**src/rtl/counter_sweep_ctrl.sv**
```systemverilog
// Command generator for the up/down counter: after an accepted start it sweeps
// a count 0 -> limit -> 0 for the requested number of sweeps, then pulses done.
module counter_sweep_ctrl #(
  parameter int N   = 8,
  parameter int S_W = 8
) (
  input  logic           clock,
  input  logic           reset,
  input  logic           start,
  input  logic           stop,
  input  logic           hold,
  input  logic [N-1:0]   limit,
  input  logic [S_W-1:0] sweeps,
  output logic [N-1:0]   count,
  output logic           dir,
  output logic           busy,
  output logic           at_peak,
  output logic           done,
  output logic           err
);

  typedef enum logic [1:0] {IDLE, UP, DOWN, DONE} state_t;

  localparam logic [N-1:0]   CNT_ONE  = N'(1);
  localparam logic [S_W-1:0] LEFT_ONE = S_W'(1);

  state_t         state_q, state_d;
  logic [N-1:0]   count_q, count_d;
  logic [N-1:0]   limit_q, limit_d;
  logic [S_W-1:0] left_q,  left_d;
  logic           dir_q,   dir_d;
  logic           busy_q,  busy_d;
  logic           done_q,  done_d;
  logic           err_q,   err_d;

  always_comb begin
    // NOTE: every signal gets a default before the case so no path leaves it unassigned (no latches).
    state_d = state_q;
    count_d = count_q;
    limit_d = limit_q;
    left_d  = left_q;
    dir_d   = dir_q;
    done_d  = 1'b0;
    err_d   = 1'b0;

    if (stop) begin
      state_d = IDLE;
      count_d = '0;
      dir_d   = 1'b0;
    end else begin
      unique case (state_q)
        IDLE: begin
          if (start) begin
            if (limit != '0 && sweeps != '0) begin
              limit_d = limit;
              left_d  = sweeps;
              state_d = UP;
              count_d = '0;
              dir_d   = 1'b0;
            end else begin
              err_d = 1'b1;
            end
          end
        end
        UP: begin
          if (!hold) begin
            // Turning at limit_q (not at overflow) keeps limit = 2^N-1 legal.
            if (count_q != limit_q) begin
              count_d = count_q + CNT_ONE;
            end else begin
              state_d = DOWN;
              dir_d   = 1'b1;
              count_d = limit_q - CNT_ONE;
            end
          end
        end
        DOWN: begin
          if (!hold) begin
            if (count_q != '0) begin
              count_d = count_q - CNT_ONE;
            end else if (left_q > LEFT_ONE) begin
              left_d  = left_q - LEFT_ONE;
              state_d = UP;
              dir_d   = 1'b0;
              count_d = CNT_ONE;
            end else begin
              // done_q is high exactly for the cycle spent in DONE.
              state_d = DONE;
              done_d  = 1'b1;
              dir_d   = 1'b0;
              count_d = '0;
            end
          end
        end
        DONE: begin
          state_d = IDLE;
          count_d = '0;
          dir_d   = 1'b0;
        end
        default: state_d = IDLE;
      endcase
    end

    busy_d = (state_d == UP) || (state_d == DOWN);
  end

  always_ff @(posedge clock) begin
    // NOTE: sequential state uses non-blocking assignments so all flops update together.
    if (reset) begin
      state_q <= IDLE;
      count_q <= '0;
      limit_q <= '0;
      left_q  <= '0;
      dir_q   <= 1'b0;
      busy_q  <= 1'b0;
      done_q  <= 1'b0;
      err_q   <= 1'b0;
    end else begin
      state_q <= state_d;
      count_q <= count_d;
      limit_q <= limit_d;
      left_q  <= left_d;
      dir_q   <= dir_d;
      busy_q  <= busy_d;
      done_q  <= done_d;
      err_q   <= err_d;
    end
  end

  assign count   = count_q;
  assign dir     = dir_q;
  assign busy    = busy_q;
  assign done    = done_q;
  assign err     = err_q;
  assign at_peak = busy_q && (count_q == limit_q);

endmodule

```
**config.mk**
```make
export PLATFORM = asap7
export DESIGN_NAME = counter_sweep_ctrl
export DESIGN_NICKNAME = d
export VERILOG_FILES = /design/src/rtl/counter_sweep_ctrl.sv
export SDC_FILE = /design/constraint.sdc
export NUM_CORES = 1
export LEC_CHECK = 0
export BUFFER_PORTS_ARGS = -buffer_cell BUFx2_ASAP7_75t_R
export CAP_MARGIN = 10
export CORE_MARGIN = 1
export CORE_UTILIZATION = 35
export CORNER = BC
export DETAILED_ROUTE_END_ITERATION = 16
export HOLD_SLACK_MARGIN = 10.0
export PLACE_DENSITY = 0.65
export SETUP_SLACK_MARGIN = 15.0
export SLEW_MARGIN = 20
export SYNTH_ARGS = -nofsm -noshare
export SYNTH_HDL_FRONTEND = slang
export SYNTH_SLANG_ARGS = --single-unit
```
**constraint.sdc**
```tcl
# times in ps, capacitances in fF
create_clock -name clock -period 190 [get_ports clock]
set_input_delay 19 -clock clock [delete_from_list [all_inputs] [get_ports clock]]
set_output_delay 19 -clock clock [all_outputs]
set_load 0.5 [all_outputs]
```
**asap7_excerpts/config.mk**
```make
# Excerpt of asap7/config.mk
# The design's config.mk overrides what is set with ?=.
export DONT_USE_CELLS          = *x1p*_ASAP7* *xp*_ASAP7*
export DONT_USE_CELLS          += SDF* ICG*
export PLACE_DENSITY ?= 0.60
export MIN_ROUTING_LAYER       ?= M2
export MIN_CLK_ROUTING_LAYER   ?= M4
export MAX_ROUTING_LAYER       ?= M7
```
**asap7_excerpts/tech.lef**
```lef
# Excerpt of asap7/lef/asap7_tech_1x_201209.lef
LAYER M2
  TYPE ROUTING ;
  DIRECTION HORIZONTAL ;
  WIDTH 0.018 ;
  PITCH 0.045 0.036 ;
END M2
LAYER M3
  TYPE ROUTING ;
  DIRECTION VERTICAL ;
  PITCH 0.036 ;
  WIDTH 0.018 ;
END M3
LAYER M4
  TYPE ROUTING ;
  DIRECTION HORIZONTAL ;
  PITCH 0.048 ;
  WIDTH 0.024 ;
END M4
LAYER M5
  TYPE ROUTING ;
  DIRECTION VERTICAL ;
  PITCH 0.048 ;
  WIDTH 0.024 ;
END M5
LAYER M6
  TYPE ROUTING ;
  DIRECTION HORIZONTAL ;
  PITCH 0.064 ;
  WIDTH 0.032 ;
END M6
LAYER M7
  TYPE ROUTING ;
  DIRECTION VERTICAL ;
  PITCH 0.064 ;
  WIDTH 0.032 ;
  TYPE ROUTING ;
  DIRECTION VERTICAL ;
END M7
# Excerpt of asap7/lef/asap7sc7p5t_28_R_1x_220121a.lef
SITE asap7sc7p5t
  CLASS CORE ;
  SIZE 0.054 BY 0.270 ;
END asap7sc7p5t
```
**asap7_excerpts/setRC.tcl**
```tcl
# Excerpt of asap7/setRC.tcl
# Resistance in kohm and capacitance in fF, per um of wire. Final timing uses extracted values instead.
set_layer_rc -layer M2 -resistance 4.62311E-02 -capacitance 1.84542E-01
set_layer_rc -layer M3 -resistance 3.63251E-02 -capacitance 1.53955E-01
set_layer_rc -layer M4 -resistance 2.03083E-02 -capacitance 1.89434E-01
set_layer_rc -layer M5 -resistance 1.93005E-02 -capacitance 1.71593E-01
set_layer_rc -layer M6 -resistance 1.18619E-02 -capacitance 1.76146E-01
set_layer_rc -layer M7 -resistance 1.25311E-02 -capacitance 1.47030E-01
set_wire_rc -signal -resistance 3.23151E-02 -capacitance 1.73323E-01
set_wire_rc -clock -resistance 5.13971E-02 -capacitance 1.44549E-01
```
**asap7_excerpts/cells.lib**
```liberty
/* Parts of the Liberty data used for synthesis and timing (excerpt, values as in the source).
   Cells: for some kinds of gate, the type with the most instances after synthesis of run 1. It also
   covers part of the worst setup path after synthesis of run 1. Some of that path's arcs have their
   delay table, with only the index points near the path's slews and loads. Of an arc's conditions,
   only those that set its delay on the path are kept. The other tables are samples, cut to their
   first index points. All files have the units and conditions of the first. Other cells, attributes
   and tables are omitted. */
/* asap7/lib/NLDM/asap7sc7p5t_AO_RVT_FF_nldm_211120.lib.gz */
library (asap7sc7p5t_AO_RVT_FF_nldm_211120) {
  delay_model : table_lookup;
  capacitive_load_unit (1,ff);
  leakage_power_unit : "1pW";
  time_unit : "1ps";
  voltage_unit : "1V";
  input_threshold_pct_fall : 50;
  input_threshold_pct_rise : 50;
  nom_temperature : 0;
  nom_voltage : 0.77;
  output_threshold_pct_fall : 50;
  output_threshold_pct_rise : 50;
  slew_lower_threshold_pct_fall : 10;
  slew_lower_threshold_pct_rise : 10;
  slew_upper_threshold_pct_fall : 90;
  slew_upper_threshold_pct_rise : 90;
  operating_conditions (PVT_0P77V_0C) {
    process : 1;
    temperature : 0;
    voltage : 0.77;
  }
  lu_table_template (delay_template_7x7_x1) {
    variable_1 : input_net_transition;
    variable_2 : total_output_net_capacitance;
  }
  power_lut_template (power_template_7x7_x1) {
    variable_1 : input_transition_time;
    variable_2 : total_output_net_capacitance;
  }
  cell (AO21x1_ASAP7_75t_R) {
    area : 0.08748;
    leakage_power () {
      value : 82.0151;
    }
    pin (Y) {
      direction : output;
      function : "(A1 * A2) + (B)";
      timing () {
        related_pin : "B";
        timing_sense : positive_unate;
        timing_type : combinational;
        when : "(!A1 * A2)";
        cell_rise (delay_template_7x7_x1) {
          index_1 ("10, 20");
          index_2 ("0.72, 1.44");
          values ( \
            "11.8318, 13.9384", \
            "13.9533, 16.1035" \
          );
        }
      }
      internal_power () {
        related_pin : "B";
        when : "(!A1 * !A2)";
        rise_power (power_template_7x7_x1) {
          index_1 ("5, 10");
          index_2 ("0.72, 1.44");
          values ( \
            "0.124563, 0.130423", \
            "0.118582, 0.123404" \
          );
        }
      }
    }
    pin (A1) {
      direction : input;
      capacitance : 0.620008;
    }
    pin (A2) {
      direction : input;
      capacitance : 0.634173;
    }
    pin (B) {
      direction : input;
      capacitance : 0.634463;
    }
  }
}
/* asap7/lib/NLDM/asap7sc7p5t_INVBUF_RVT_FF_nldm_220122.lib.gz */
library (asap7sc7p5t_INVBUF_RVT_FF_nldm_211120) {
  lu_table_template (delay_template_7x7_x1) {
    variable_1 : input_net_transition;
    variable_2 : total_output_net_capacitance;
  }
  cell (BUFx2_ASAP7_75t_R) {
    area : 0.0729;
    pin (Y) {
      direction : output;
      function : "A";
      timing () {
        related_pin : "A";
        timing_sense : positive_unate;
        timing_type : combinational;
        cell_rise (delay_template_7x7_x1) {
          index_1 ("10, 20");
          index_2 ("5.76, 11.52, 23.04");
          values ( \
            "20.7855, 28.5441, 43.7948", \
            "23.4934, 31.2509, 46.5124" \
          );
        }
      }
    }
    pin (A) {
      direction : input;
      capacitance : 0.577042;
    }
  }
  cell (BUFx4f_ASAP7_75t_R) {
    area : 0.11664;
    pin (Y) {
      direction : output;
      function : "A";
      timing () {
        related_pin : "A";
        timing_sense : positive_unate;
        timing_type : combinational;
        cell_rise (delay_template_7x7_x1) {
          index_1 ("5, 10");
          index_2 ("2.88, 5.76, 11.52, 23.04");
          values ( \
            "12.3425, 14.6753, 18.7598, 26.5801", \
            "13.8758, 16.171, 20.2855, 28.1012" \
          );
        }
      }
    }
    pin (A) {
      direction : input;
      capacitance : 1.08995;
    }
  }
  cell (INVx1_ASAP7_75t_R) {
    area : 0.04374;
    leakage_power () {
      value : 32.6162;
    }
    pin (Y) {
      direction : output;
      function : "!A";
    }
    pin (A) {
      direction : input;
      capacitance : 0.683716;
    }
  }
}
/* asap7/lib/NLDM/asap7sc7p5t_OA_RVT_FF_nldm_211120.lib.gz */
library (asap7sc7p5t_OA_RVT_FF_nldm_211120) {
  lu_table_template (delay_template_7x7_x1) {
    variable_1 : input_net_transition;
    variable_2 : total_output_net_capacitance;
  }
  cell (OA31x2_ASAP7_75t_R) {
    area : 0.2187;
    pin (Y) {
      direction : output;
      function : "(A1 * B1) + (A2 * B1) + (A3 * B1)";
      timing () {
        related_pin : "A2";
        timing_sense : positive_unate;
        timing_type : combinational;
        cell_rise (delay_template_7x7_x1) {
          index_1 ("5, 10, 20, 40");
          index_2 ("1.44, 2.88");
          values ( \
            "19.4808, 22.2113", \
            "20.7572, 23.5001", \
            "23.7169, 26.425", \
            "28.6597, 31.4174" \
          );
        }
      }
    }
    pin (A1) {
      direction : input;
      capacitance : 0.976859;
    }
    pin (A2) {
      direction : input;
      capacitance : 0.981166;
    }
    pin (A3) {
      direction : input;
      capacitance : 1.15869;
    }
    pin (B1) {
      direction : input;
      capacitance : 0.556164;
    }
  }
}
/* asap7/lib/NLDM/asap7sc7p5t_SIMPLE_RVT_FF_nldm_211120.lib.gz */
library (asap7sc7p5t_SIMPLE_RVT_FF_nldm_250407) {
  lu_table_template (delay_template_7x7) {
    variable_1 : input_net_transition;
    variable_2 : total_output_net_capacitance;
  }
  cell (AND2x2_ASAP7_75t_R) {
    area : 0.08748;
    cell_leakage_power : 91.3895;
    leakage_power () {
      value : 91.3895;
    }
    pin (Y) {
      direction : output;
      function : "(A * B)";
      timing () {
        related_pin : "B";
        timing_sense : positive_unate;
        timing_type : combinational;
        cell_rise (delay_template_7x7) {
          index_1 ("10, 20");
          index_2 ("1.44, 2.88");
          values ( \
            "16.0074, 18.5079", \
            "18.674, 21.1732" \
          );
        }
      }
    }
    pin (A) {
      direction : input;
      capacitance : 0.565527;
    }
    pin (B) {
      direction : input;
      capacitance : 0.577011;
    }
  }
  cell (NAND2x1_ASAP7_75t_R) {
    area : 0.08748;
    cell_leakage_power : 73.0228;
    leakage_power () {
      value : 73.0228;
    }
    pin (Y) {
      direction : output;
      function : "(!A) + (!B)";
    }
    pin (A) {
      direction : input;
      capacitance : 1.07898;
    }
    pin (B) {
      direction : input;
      capacitance : 1.08055;
    }
  }
  cell (XNOR2x2_ASAP7_75t_R) {
    area : 0.16038;
    pin (Y) {
      direction : output;
      function : "(A * B) + (!A * !B)";
      timing () {
        related_pin : "B";
        timing_sense : non_unate;
        timing_type : combinational;
        cell_rise (delay_template_7x7) {
          index_1 ("10, 20, 40, 80");
          index_2 ("1.44, 2.88");
          values ( \
            "21.748, 24.0141", \
            "24.3823, 26.647", \
            "27.984, 30.251", \
            "33.1852, 35.4639" \
          );
        }
      }
    }
    pin (A) {
      direction : input;
      capacitance : 1.08224;
    }
    pin (B) {
      direction : input;
      capacitance : 1.01434;
    }
  }
}
/* asap7/lib/NLDM/asap7sc7p5t_SEQ_RVT_FF_nldm_220123.lib */
library (asap7sc7p5t_SEQ_RVT_FF_nldm_220123) {
  lu_table_template (delay_template_7x7) {
    variable_1 : input_net_transition;
    variable_2 : total_output_net_capacitance;
  }
  power_lut_template (passive_power_template_7x1) {
    variable_1 : input_transition_time;
  }
  cell (DFFHQNx1_ASAP7_75t_R) {
    area : 0.2916;
    leakage_power () {
      value : 150.698;
    }
    pin (QN) {
      direction : output;
      function : "IQN";
      timing () {
        related_pin : "CLK";
        timing_sense : non_unate;
        timing_type : rising_edge;
        cell_rise (delay_template_7x7) {
          index_1 ("5, 10, 20");
          index_2 ("0.72, 1.44, 2.88");
          values ( \
            "33.7549, 37.0862, 42.5329", \
            "35.3278, 38.6193, 44.0722", \
            "37.8917, 41.225, 46.6707" \
          );
        }
      }
    }
    pin (CLK) {
      direction : input;
      capacitance : 0.52201;
      internal_power () {
        when : "(!D * !QN)";
        fall_power (passive_power_template_7x1) {
          index_1 ("5, 10, 20");
          values ( \
            "0.729938, 0.724046, 0.718802" \
          );
        }
      }
    }
    pin (D) {
      direction : input;
      capacitance : 0.62135;
    }
    ff (IQN,IQNN) {
      clocked_on : "CLK";
      next_state : "!D";
    }
  }
}
```
# ---- Word level (Yosys, flattened, before mapping)
# Cells that the tools add are included.
dict set report classes {
  addsub 4
  n_lt_le_gt_ge 1
  eq_ne 14
  muxes 32
  bitwise_logic 4
  n_reduce_logical 15
}
# cell count
set op_table {}
lappend op_table {{2-to-1 mux 8 bit} 11}
lappend op_table {{case mux 8 bit (4 select lines)} 1}
lappend op_table {{nonzero test 8 bit} 3}
lappend op_table {{subtractor 8 x 1 -> 8 bit, second input constant} 3}
lappend op_table {{2-to-1 mux 2 bit} 8}
lappend op_table {{case mux 8 bit (2 select lines)} 1}
lappend op_table {{inequality test 2 bit, second input constant} 7}
lappend op_table {{2-to-1 mux 1 bit} 9}
lappend op_table {{adder 8 x 1 -> 8 bit, second input constant} 1}
lappend op_table {{== test 8 bit} 1}
lappend op_table {{> comparator 8 x 1 -> 1 bit, second input constant} 1}
lappend op_table {{inequality test 8 bit} 1}
lappend op_table {{case mux 2 bit (4 select lines)} 1}
lappend op_table {{AND reduction 4 bit} 2}
lappend op_table {{AND reduction 7 bit} 1}
lappend op_table {{== test 2 bit, second input constant} 3}
lappend op_table {{AND reduction 6 bit} 1}
lappend op_table {{OR reduction 5 bit} 1}
lappend op_table {{== test 2 x 1 -> 1 bit, second input constant} 2}
lappend op_table {{NOT 1 bit} 4}
lappend op_table {{case mux 1 bit (4 select lines)} 1}
lappend op_table {{OR reduction 4 bit} 1}
lappend op_table {{logical AND 1 bit} 2}
lappend op_table {{logical NOT 2 bit} 1}
lappend op_table {{other kinds (3)} 3}
dict set report word_totals {
  regBits 30
  input_bits 21
  output_inout_bits 13
  wordCells 78
}

# ---- Longest topological paths before layout
# Gate-level depths: netlist of run 1.
dict set report depth {
  depth_word 8
  depth_mapped 9
  mapped_depth_nobuf 6
}

# ---- Worst setup path before layout of run 1
# Ideal clock, no wire load.
dict set report synth_path {
  kind {flip-flop to flip-flop}
  start {reg limit_q[4]}
  end {reg count_q[6] (netlist: count[6])}
  setup_ps 15.2
  t_arrival_ps 193.4
  required_time_ps 174.8
  setup_slack_ps -18.5
  path_stages_with_launch 9
  path_buffers 2
  period_less_slack_ps 208.5
  cell_sequence {DFFHQNx1 BUFx2 XNOR2x2 AND4x1 AND2x2 BUFx4f AO21x1 AND4x1 OA31x2}
}
dict set report synth_between {
  elab_chain_len 4
  elab_cells_between_ends 5
  cone_classes {1 x add/sub; 1 x eq/ne; 3 x mux}
}
# element line
set synth_lines {}
lappend synth_lines {{start: declaration} 29} ;# logic [N-1:0] limit_q, limit_d;
lappend synth_lines {{start signal: assignment} 121} ;# limit_q <= limit_d;
lappend synth_lines {{subtractor 8 x 1 -> 8 bit / inequality test 8 bit (equally long branches)} {73, 68}}
lappend synth_lines {{2-to-1 mux 8 bit *} 68} ;# if (count_q != limit_q) begin
lappend synth_lines {{2-to-1 mux 8 bit *} 66} ;# if (!hold) begin
lappend synth_lines {{case mux 8 bit (4 select lines) *} 51} ;# unique case (state_q)
lappend synth_lines {{end signal: assignment} 120} ;# count_q <= count_d;
lappend synth_lines {{end: declaration} 28} ;# logic [N-1:0] count_q, count_d;
# Every way passes the cells marked *; elsewhere a longest branch is shown, timed or not. The select of a mux whose other input is x is not followed.
# A chain may end at the register's enable or synchronous reset.

# ---- Worst setup path in the final report of run 1
dict set report layout_path {
  start {reg count_q[0] (netlist: count[0])}
  end {out at_peak}
}
dict set report layout_between {
  elab_chain_len 2
}
# element line
set layout_lines {}
lappend layout_lines {{== test 8 bit} 135} ;# assign at_peak = busy_q && (count_q == limit_q);
lappend layout_lines {{logical AND 1 bit} 135}
lappend layout_lines {{end: declaration} 17} ;# output logic at_peak,
# Every way passes these cells.

# ---- Use of the excerpt's cells after synthesis of run 1
# cell count total_area_um2
set synth_cell_usage {}
lappend synth_cell_usage {DFFHQNx1 30 8.748}
lappend synth_cell_usage {AO21x1 25 2.187}
lappend synth_cell_usage {NAND2x1 23 2.012}
lappend synth_cell_usage {INVx1 19 0.831}
lappend synth_cell_usage {AND2x2 16 1.400}
lappend synth_cell_usage {BUFx2 14 1.021}
lappend synth_cell_usage {XNOR2x2 13 2.085}
lappend synth_cell_usage {OA31x2 1 0.219}
lappend synth_cell_usage {BUFx4f 1 0.117}
lappend synth_cell_usage {{types not in the excerpt (26)} 131 15.105}
lappend synth_cell_usage {total 273 33.724}

# ---- Slew, load and delay along the worst setup path after synthesis of run 1
# Ideal clock, no wire load.
dict set report synth_path_start {
  kind {flip-flop to flip-flop}
  launch_clk_at_ps 0.0
}
# cell arc edge_in_out input_transition_ps fanout load_cap_fF cell_delay_ps t_out_ps
set synth_arcs {}
lappend synth_arcs {DFFHQNx1 CLK->QN rise->rise 0.0 1 0.58 31.5 31.5}
lappend synth_arcs {BUFx2 A->Y rise->rise 11.7 6 5.97 21.5 53.0}
lappend synth_arcs {XNOR2x2 B->Y rise->rise 20.6 1 0.63 23.2 76.2}
lappend synth_arcs {AND4x1 D->Y rise->rise 6.7 3 1.86 26.0 102.3}
lappend synth_arcs {AND2x2 B->Y rise->rise 17.1 2 1.63 18.2 120.5}
lappend synth_arcs {BUFx4f A->Y rise->rise 9.2 10 8.12 17.6 138.1}
lappend synth_arcs {AO21x1 B->Y rise->rise 15.2 1 0.63 12.7 150.8}
lappend synth_arcs {AND4x1 D->Y rise->rise 7.3 1 0.97 22.8 173.6}
lappend synth_arcs {OA31x2 A2->Y rise->rise 11.9 1 0.62 19.8 193.4}
dict set report synth_path_end {
  t_arrival_ps 193.4
  required_time_ps 174.8
  setup_slack_ps -18.5
}

==> qor.yml, run 1 <==
cts_tree: "done"
cp-end-kind: "output port"
critPathLaunchType: "flip-flop"
cts_root_buf: "BUFx2"
post-route-util_pct: 49.82
dp_hpwl_microns: 635.6
clock-sinks: 30
hp-class: "in2reg"
clk_latency_ps: 39
place_congestion: 0.5584
hold_viol: 0
fmax_mhz: 4877
synth_top_area_share_pct: 25.94
syn_inst: 273
clk_pin_slew_worst_paths_ps: 25
seq_area_frac_synth_pct: 25.94
worst_slack_ps: -15.06
setup_tns_ps: -124.0
ios: 34
postSynth.asyncResetShare_pct: 0
start_util_pct: 35.50
grt_pass1_vias: 2936
crit_fanout: 4
area_growth_pct: 40.34
worst_pin_slew_ps: 68.96
ys_warn_count: 1
antenna_left: 0
slew-limit-headroom_pct: 78.45
violations: "negative setup slack"
dieArea_sq_um: 139.6
syn_nets: 294
worstPathRequired_ps: 171
synthFlopType: "DFFHQNx1"
hold_depth: 3
cp.arrival_ps: 186
chipHeight_microns: 11.82
ir_worst_vdd_mv: 4.017
core_area_sq_um: 95.00
io_buffer_count: 33
power_density_mw_per_mm2: 15120
dieWidth_microns: 11.82
grt_use_m2_pct: 17.56
yosys-top-cells-area: "DFFHQNx1, AO21x1, XNOR2x2"
gr-max-usage-layer: "M2"
path_class: "reg2out"
drtIter0Drc: 72
grt_util_m4_pct: 2.035
fin_crit_ps: 205.1
nets: 416
routedWlPerCell_microns: 1.831
period_share_pct: 107.9
drive_gt1_share_pct: 59.34
grt_first_pass_wirelength_microns: 1365
grt_max_degree: 16
leakage_uw: 0.03604
rows: 36
htree_levels: 2
cts_buffer_depth: 2
grt_use_total_pct: 7.609
antenna_cells: 0
setup-violations-final: 18
avgViaCountPerCell: 6.585
drtPass1Iterations: 4
drv_slew: 0
syn_area_per_cell_sq_um: 0.1235
netlist_area_sq_um: 33.72
rsz0062_at_grt: "yes"
remaining_drc_errors: 0
ys_types: 35
routed_wl_microns: 857
synth_top_area_cell: "DFFHQNx1"
finalClockSkew_ps: 4.273
use_m3_pct: 15.72
grt-ovfl-total: 0
ys_ff_latch: 30
cts_buffers: 5
run_status: "complete, but fails checks"
ff2ff_path_depth: 8
drv_cap: 0
num_vias: 3082
==> cell usage in the layout (no fill, tap or decap), types with 10 or more instances in the layout <==
cell	count
BUFx6f	11
OA21x2	10
BUFx3	70
NAND2x1	18
XNOR2x2	13
XOR2x2	11
DFFHQNx1	22
INVx1	18
OR3x1	10
OA211x2	14
AND2x2	13
AO21x1	25
BUFx2	58
==> kinds of logic (layout without fill, tap and decap cells) <==
| group | count (synthesis) | in the layout | synth area share, % |
|---|---|---|---|
| AND/OR/NAND/NOR | 92 | 92 | 25.03 |
| buffers and inverters | 40 | 163 | 8.258 |
| XOR/XNOR | 24 | 24 | 11.41 |
| AO/OA/AOI/OAI | 87 | 87 | 29.36 |
| flip-flops | 30 | 30 | 25.94 |
==> per-stage QoR <==
step | setup WS [ps] | hold slack (ps) | std cells | cell area, sq um | power (uW)
6_report | -15.06 | 10.50 | 468 | 47.33 | 715.4
5_1_grt | -19.58 | 10.16 | 468 | 47.33 | 732.3
4_1_cts | -15.15 | 10.54 | 464 | 46.60 | 707.6
3_5_place_dp | -19.41 | 40.78 | 417 | 41.99 | 531.6
3_3_place_gp | -18.02 | 40.13 | 417 | 41.99 | 530.2
2_1_floorplan | -12.66 | 26.88 | 273 | 34.04 | 460.0
==> cell usage after synthesis (10+ instances only) <==
cell	n
NAND2x1	23
XOR2x2	11
AO21x1	25
OR3x1	10
XNOR2x2	13
DFFHQNx1	30
INVx1	19
OA211x2	14
AND2x2	16
BUFx2	14
OA21x2	10
AND4x1	10
==> worst max-delay path, cell delays in order, from the launching register on <==
cell,delay (ps)
DFFHQNx2,53
XNOR2x2,24
AND4x1,26
BUFx3,15
AND3x1,18
BUFx3,12
==> layout make-up <==
| cell class | instances | area, sq um |
|---|---|---|
| Fill cell | 507 | 47.68 |
| Multi-Input combinational cell | 203 | 22.92 |
| Timing Repair Buffer | 136 | 11.97 |
| Sequential cell | 30 | 8.865 |
| Tap cell | 72 | 2.100 |
| Inverter | 19 | 0.8456 |
| Clock buffer | 6 | 0.4811 |
| Clock inverter | 2 | 0.1458 |
==> power by group <==
part           internal [uW]  switching (uW)  leakage, uW  total [uW]
clock network           53.7            95.4     0.000402         149
logic                    177             125       0.0304         301
registers                253            12.3      0.00525         265
total                    483             232       0.0360         715
==> sequential cells by signal (all words and copies together) (netlist names) <==
name	count
done	1
limit_q	8
busy	1
left_q	8
err	1
count	8
state_q	2
dir	1
==> repair_timing <==
action,4_1_cts,5_1_grt
gates cloned,2,0
resized for setup,19,8
pin swaps,26,13
hold buffers,21,0
setup buffers,16,4
setup endpoints to repair,23,31
endpoints found under the hold margin,18,0
==> final timing paths <==
check	start	end	slack [ps]
setup / recovery	count[0]	at_peak	-15
hold / removal	limit[7]	limit_q[7]	10
setup reg to reg	limit_q[3]	count[4]	-14
hold reg to reg	dir	dir	54
==> metal layers <==
layer	routed length, microns	vias to the layer above
M6	0	0
M1	-	1219
M5	16	0
M2	336	1681
M3	425	162
M7	0	-
M4	78	20
No activity file was read; power rests on OpenSTA's default activity.
==> inputs of run 2 (changes only) <==
--- a/config.mk
+++ b/config.mk
@@ -5,14 +5,14 @@
 export SDC_FILE = /design/constraint.sdc
 export NUM_CORES = 1
 export LEC_CHECK = 0
-export BUFFER_PORTS_ARGS = -buffer_cell BUFx2_ASAP7_75t_R
+export BUFFER_PORTS_ARGS = -buffer_cell BUFx4_ASAP7_75t_R
 export CAP_MARGIN = 10
 export CORE_MARGIN = 1
 export CORE_UTILIZATION = 35
 export CORNER = BC
 export DETAILED_ROUTE_END_ITERATION = 16
 export HOLD_SLACK_MARGIN = 10.0
-export PLACE_DENSITY = 0.65
+export PLACE_DENSITY = 0.66
 export SETUP_SLACK_MARGIN = 15.0
 export SLEW_MARGIN = 20
 export SYNTH_ARGS = -nofsm -noshare
==> run 2 against run 1 <==
Compared with the run above: global-route usage rose by 0.13 points; clock power up 41%; via count shrank 0.78%; clock skew decreased by 0.67 ps; count of clock-buffer cells in the layout rose by 1; cell count down 2.6%; sequential cell count unchanged; combinational power about the same; sequential share of layout area down 0.20 points; worst setup slack got worse by 1.9 ps; the flow still finishes with violations (negative setup slack); register-to-register slack worse by 3 ps; core utilization increased by 0.69 points.
==> qor.yml, run 2 (synthesis results as in run 1) <==
run_status: "complete, but fails checks"
violations: "negative setup slack"
crit_fanout: 4
drive_gt1_share_pct: 59.11
dpl.cell_count: 411
ir_worst_vdd_mv: 4.559
ff2ff_path_depth: 7
routedWlPerCell_microns: 1.873
cp_cell_sequence: "BUFx3, XOR2x2, OR4x1, OR3x1, OAI21x1, AND4x1, OA21x2"
grt_use_total_pct: 7.737
place_congestion: 0.5619
dp_hpwl_microns: 632.4
clk_pin_slew_worst_paths_ps: 26
mostFrequentLayoutCells: "BUFx3, BUFx4, AO21x1"
top_layer_used: "M5"
remaining_drc_errors: 0
grt_pass1_vias: 2872
cts_buffer_depth: 2
nets: 404
seqCellArea_sq_um: 8.894
clock-sinks: 30
setup-violations-final: 19
cts_buffers: 5
clk_latency_ps: 39
multi_input_comb_area_sq_um: 22.91
regToRegStartpoint: "count[1]"
antenna_cells: 0
hp-class: "in2reg"
drv_cap: 0
drv_slew: 0
p_total_uw: 775.6
critPathSlowestCell: "DFFHQNx1"
wl_m4_microns: 75
path_class: "reg2reg"
dieWidth_microns: 11.82
reg2reg_slack_ps: -17
rsz0062_at_grt: "yes"
power_density_mw_per_mm2: 16160
fin_crit_ps: 207.0
ios: 34
cts_root_buf: "BUFx2"
cp.arrival_ps: 238
core_area_sq_um: 95.00
grt_first_pass_wirelength_microns: 1373
n_fill_cell: 489
start_util_pct: 35.50
layout.cells.non_filler: 456
antenna_left: 0
worstHoldStart: "sweeps[6]"
chipHeight_microns: 11.82
hold_viol: 0
finalClockSkew_ps: 3.600
io_buffer_count: 33
drtPass1Iterations: 3
cp.buffers_inverters: 1
r2r-end: "busy"
wl_m2_microns: 334
routed_wl_microns: 854
avgViaCountPerCell: 6.706
cp-end-kind: "flip-flop"
mostFrequentLayoutCell: "BUFx3"
worst_slack_ps: -16.96
worst_pin_slew_ps: 70.32
num_vias: 3058
rows: 36
slew-limit-headroom_pct: 78.02
hold_depth: 4
critical_path.max_stage_delay_ps: 50
whs_endpoint: "left_q[6]"
worstPathRequired_ps: 221
fmax_mhz: 4832
grt_max_degree: 17
area_growth_pct: 42.28
m3_length_microns: 425
htree_levels: 2
leakage_uw: 0.03804
crit_family: "simple AND/OR/NAND/NOR gates"
dieArea_sq_um: 139.6
drtIter0Drc: 81
grt-ovfl-total: 0
period_share_pct: 108.9
cts_tree: "done"
critPathLaunchType: "flip-flop"
run 2: power breakdown:
part           total (uW)  switching (uW)  internal (uW)
combinational         301             124            176
clock                 210            95.8            115
sequential            265            11.9            253
total                 776             232            544
run 2: worst min-delay path: stages:
cell and delay, ps:
BUFx4 16, AO22x1 17, NAND2x2 7, AOI21x1 7
run 2: layout make-up:
type	instances	area share, %
sequential	30	18.54
clock buffer	7	1.823
inverter	19	1.823
tap	72	4.376
clock inverter	1	0.1519
timing repair buffer	124	25.55
multi-input combinational	203	47.74
run 2: per-layer routing:
metal  global-route usage (%)  vias to the layer above
M2                      18.23                     1655
M5                      1.476                        0
M7                          0                        -
M6                          0                        0
M3                      15.78                      185
M1                          -                     1195
M4                      2.065                       23
run 2: what timing repair did:
item / CTS / global route
setup buffers: 23 / 0
hold buffers: 13 / 0
pin swaps: 27 / 4
cloned: 1 / 0
endpoints found under the setup margin: 23 / 26
gates resized for setup: 29 / 7
hold endpoints to repair: 18 / 0
run 2: how the worst max path moves through the flow:
| stage | start | to | slack, ps | cells after the start |
|---|---|---|---|---|
| floorplan | count[0] | left_q[3] | -13 | 8 |
| global placement | limit_q[1] | busy | -15 | 6 |
| detailed placement | count[0] | left_q[3] | -17 | 7 |
| CTS | count[1] | busy | -15 | 7 |
| global route | limit_q[6] | at_peak | -20 | 5 |
| finish | count[1] | busy | -17 | 7 |
run 2: stage by stage:
| stage | setup WS, ps | instance area, sq um | hold WS [ps] | setup TNS [ps] | util, % |
|---|---|---|---|---|---|
| 6_report | -16.96 | 47.98 | 12.60 | -187.0 | 50.51 |
| 5_1_grt | -20.45 | 47.98 | 11.91 | -245.5 | 50.51 |
| 4_1_cts | -14.92 | 47.69 | 12.92 | -143.3 | 50.20 |
| 3_5_place_dp | -16.61 | 42.25 | 39.20 | -225.0 | 44.48 |
| 3_3_place_gp | -14.66 | 42.25 | 39.33 | -190.6 | 44.48 |
| 2_1_floorplan | -12.66 | 34.04 | 26.88 | -103.4 | - |
==> inputs of run 3 (changes only) <==
--- a/config.mk
+++ b/config.mk
@@ -5,14 +5,17 @@
 export SDC_FILE = /design/constraint.sdc
 export NUM_CORES = 1
 export LEC_CHECK = 0
+export ABC_AREA = 1
 export BUFFER_PORTS_ARGS = -buffer_cell BUFx4_ASAP7_75t_R
 export CAP_MARGIN = 10
+export CORE_ASPECT_RATIO = 1.5
 export CORE_MARGIN = 1
 export CORE_UTILIZATION = 35
 export CORNER = BC
 export DETAILED_ROUTE_END_ITERATION = 16
 export HOLD_SLACK_MARGIN = 10.0
-export PLACE_DENSITY = 0.66
+export PLACE_DENSITY = 0.65
+export REMOVE_ABC_BUFFERS = 1
 export SETUP_SLACK_MARGIN = 15.0
 export SLEW_MARGIN = 20
 export SYNTH_ARGS = -nofsm -noshare
==> run 3 against run 2 <==
Compared with the run above: the run still ends with negative setup slack unresolved; synthesized cell count rose by 6.6%; sequential cell count did not move; clock skew fell by 0.19 ps; combinational power rose by 15%; count of clock-buffer cells in the layout rose by 1; wire length fell by 8.5%; cell area rose by 1.9%; worst setup slack improved by 0.63 ps; global-route usage fell by 0.69 points; critical path type unchanged.
==> qor.yml, run 3 <==
synth_top_area_share_pct: 24.79
cts_buffers: 5
fmax_mhz: 4847
ys_types: 31
dieArea_sq_um: 145.8
seq_area_frac_synth_pct: 24.79
critPathSlowestCell: "DFFHQNx1"
p_total_uw: 883.5
power_frac_clock_pct: 31.1
critical_path.max_stage_delay_ps: 44
netlist_area_sq_um: 35.28
postSynth.asyncResetShare_pct: 0
cts_tree: "done"
nets: 408
n_fill_cell: 515
drive_gt1_share_pct: 47.94
ir_worst_vdd_mv: 5.919
antenna_cells: 0
leakage_uw: 0.03572
start_util_pct: 35.61
hold_viol: 0
finalClockSkew_ps: 3.415
fin_crit_ps: 206.3
path_class: "reg2reg"
seqPwrFrac_pct: 29.9
post-place-ws_ps: -5.267
clk_latency_ps: 43
mostFrequentLayoutCell: "BUFx3"
drv_slew: 0
remaining_drc_errors: 0
grt_use_total_pct: 7.048
ios: 34
syn_area_per_cell_sq_um: 0.1213
critPathLaunchType: "flip-flop"
rows: 45
cts_root_buf: "BUFx4"
setup-violations-final: 11
dieWidth_microns: 10.20
holdWs_ps: 11.61
period_share_pct: 108.6
combPwrFrac_pct: 39.0
synthFlopType: "DFFHQNx1"
drv_cap: 0
num_vias: 2782
ys_ff_latch: 30
post-route-util_pct: 49.36
grt-ovfl-total: 0
core_area_sq_um: 99.07
hp-class: "in2reg"
violations: "negative setup slack"
grt_pass1_vias: 2807
grt_max_degree: 17
syn_inst: 291
cp.arrival_ps: 240
avgViaCountPerCell: 5.820
cts_buffer_depth: 2
internal_power_uw: 612.1
drtPass1Iterations: 3
io_buffer_count: 33
routed_wl_microns: 781
p_sw_share_pct: 30.71
dp_hpwl_microns: 629.2
grt_first_pass_wirelength_microns: 1285
synth_commonest_cells: "NAND2x1, DFFHQNx1, OAI21x1"
reg2reg_slack_ps: -16
antenna_left: 0
power_density_mw_per_mm2: 18070
worstPathRequired_ps: 224
area_growth_pct: 38.59
crit_fanout: 3
yosysMostFrequentCell: "NAND2x1"
synth_top_area_cell: "DFFHQNx1"
worst_slack_ps: -16.33
p_switching_uw: 271.3
place_congestion: 0.5507
chipHeight_microns: 14.30
yosys-top-cells-area: "DFFHQNx1, OAI21x1, AOI21x1"
slew-limit-headroom_pct: 70.33
htree_levels: 2
mostFrequentLayoutCells: "BUFx3, BUFx4, DFFHQNx1"
clk_pin_slew_worst_paths_ps: 18
rsz0062_at_grt: "yes"
cp_cell_sequence: "XNOR2x2, NAND2x1, NOR2x1, NAND2x2, BUFx3, BUFx6f, NOR2x2, NAND2x2, AOI21x1, AND2x2, NOR2x2"
run_status: "complete, but fails checks"
ys_warn_count: 1
drtIter0Drc: 35
worst_pin_slew_ps: 94.94
cp-end-kind: "flip-flop"
clock-sinks: 30
routedWlPerCell_microns: 1.634
==> run 3: cell types whose count changed in the layout (fill, tap and decap cells not counted), moves of 9 or more <==
cell      before  now
DFFHQNx1      20   30
OAI21x1        8   29
NOR2x1         8   22
INVx1         16   25
AO32x1         9    0
NAND2x1       17   28
OR3x1         10    1
BUFx3         63   41
DFFHQNx2      10    0
AOI21x1        9   28
==> run 3: what timing repair did <==
action,CTS,global route
hold buffers,11,0
endpoints found under the hold margin,19,0
gates resized for setup,24,11
pin swaps,34,11
gates cloned,0,0
endpoints found under the setup margin,19,22
setup buffers,11,4
==> run 3: path summary, 6_finish.rpt <==
path	from	to	cells after the start
worst max-delay path	limit_q[3]	busy	11
worst min-delay path	sweeps[5]	left_q[5]	4
worst max register to register	limit_q[3]	busy	11
worst min register to register	dir	dir	3
==> run 3: area by class of cell <==
| class | count | area, sq um | share of cell area [%] |
|---|---|---|---|
| Sequential cell | 30 | 8.748 | 17.89 |
| Multi-Input combinational cell | 217 | 24.42 | 49.94 |
| Inverter | 32 | 1.662 | 3.399 |
| Timing Repair Buffer | 101 | 10.15 | 20.75 |
| Tap cell | 90 | 2.624 | 5.367 |
| Clock buffer | 8 | 1.298 | 2.654 |
==> run 3: stage by stage <==
step	cell area (sq um)	TNS, ps	cells
after detailed placement	44.16	-40.19	444
after global placement	44.16	-27.92	444
after global routing	48.90	-160.1	478
final	48.90	-84.68	478
after floorplan	34.26	-764.5	279
after CTS	48.13	-51.37	474
==> run 3: logic make-up after synthesis <==
logic type | Yosys count | share of synthesized area [%]
compound gates | 91 | 28.43
buf+inv | 44 | 7.273
simple gates | 106 | 30.41
flops | 30 | 24.79
xor+xnor | 20 | 9.091
==> run 3: power by group through the flow <==
stage	Sequential (uW)	Combinational [uW]	Clock, uW
after floorplan	280	200	0
after global placement	272	298	0
after detailed placement	272	299	0
after CTS	264	335	279
after global routing	264	357	287
final	264	345	275
==> run 3: layer usage <==
metal / part of all wire [%] / up-vias / global-route usage, % / wire, microns
M1: - / 1149 / - / -
M2: 32 / 1513 / 12.25 / 247
M3: 61 / 90 / 17.10 / 473
M4: 4.5 / 30 / 1.637 / 35
M5: 3.2 / 0 / 2.409 / 25
M6: 0 / 0 / 0 / 0
M7: 0 / - / 0 / 0
==> run 3: worst max-delay path, delay by kind of cell, from the launching register on <==
kind | cells | cell delay (ps)
AOI/OAI and AO/OA | 1 | 14
xor gates and xnor gates | 1 | 28
buffers and inverters | 2 | 27
DFF | 1 | 44
and+or+nand+nor | 7 | 82
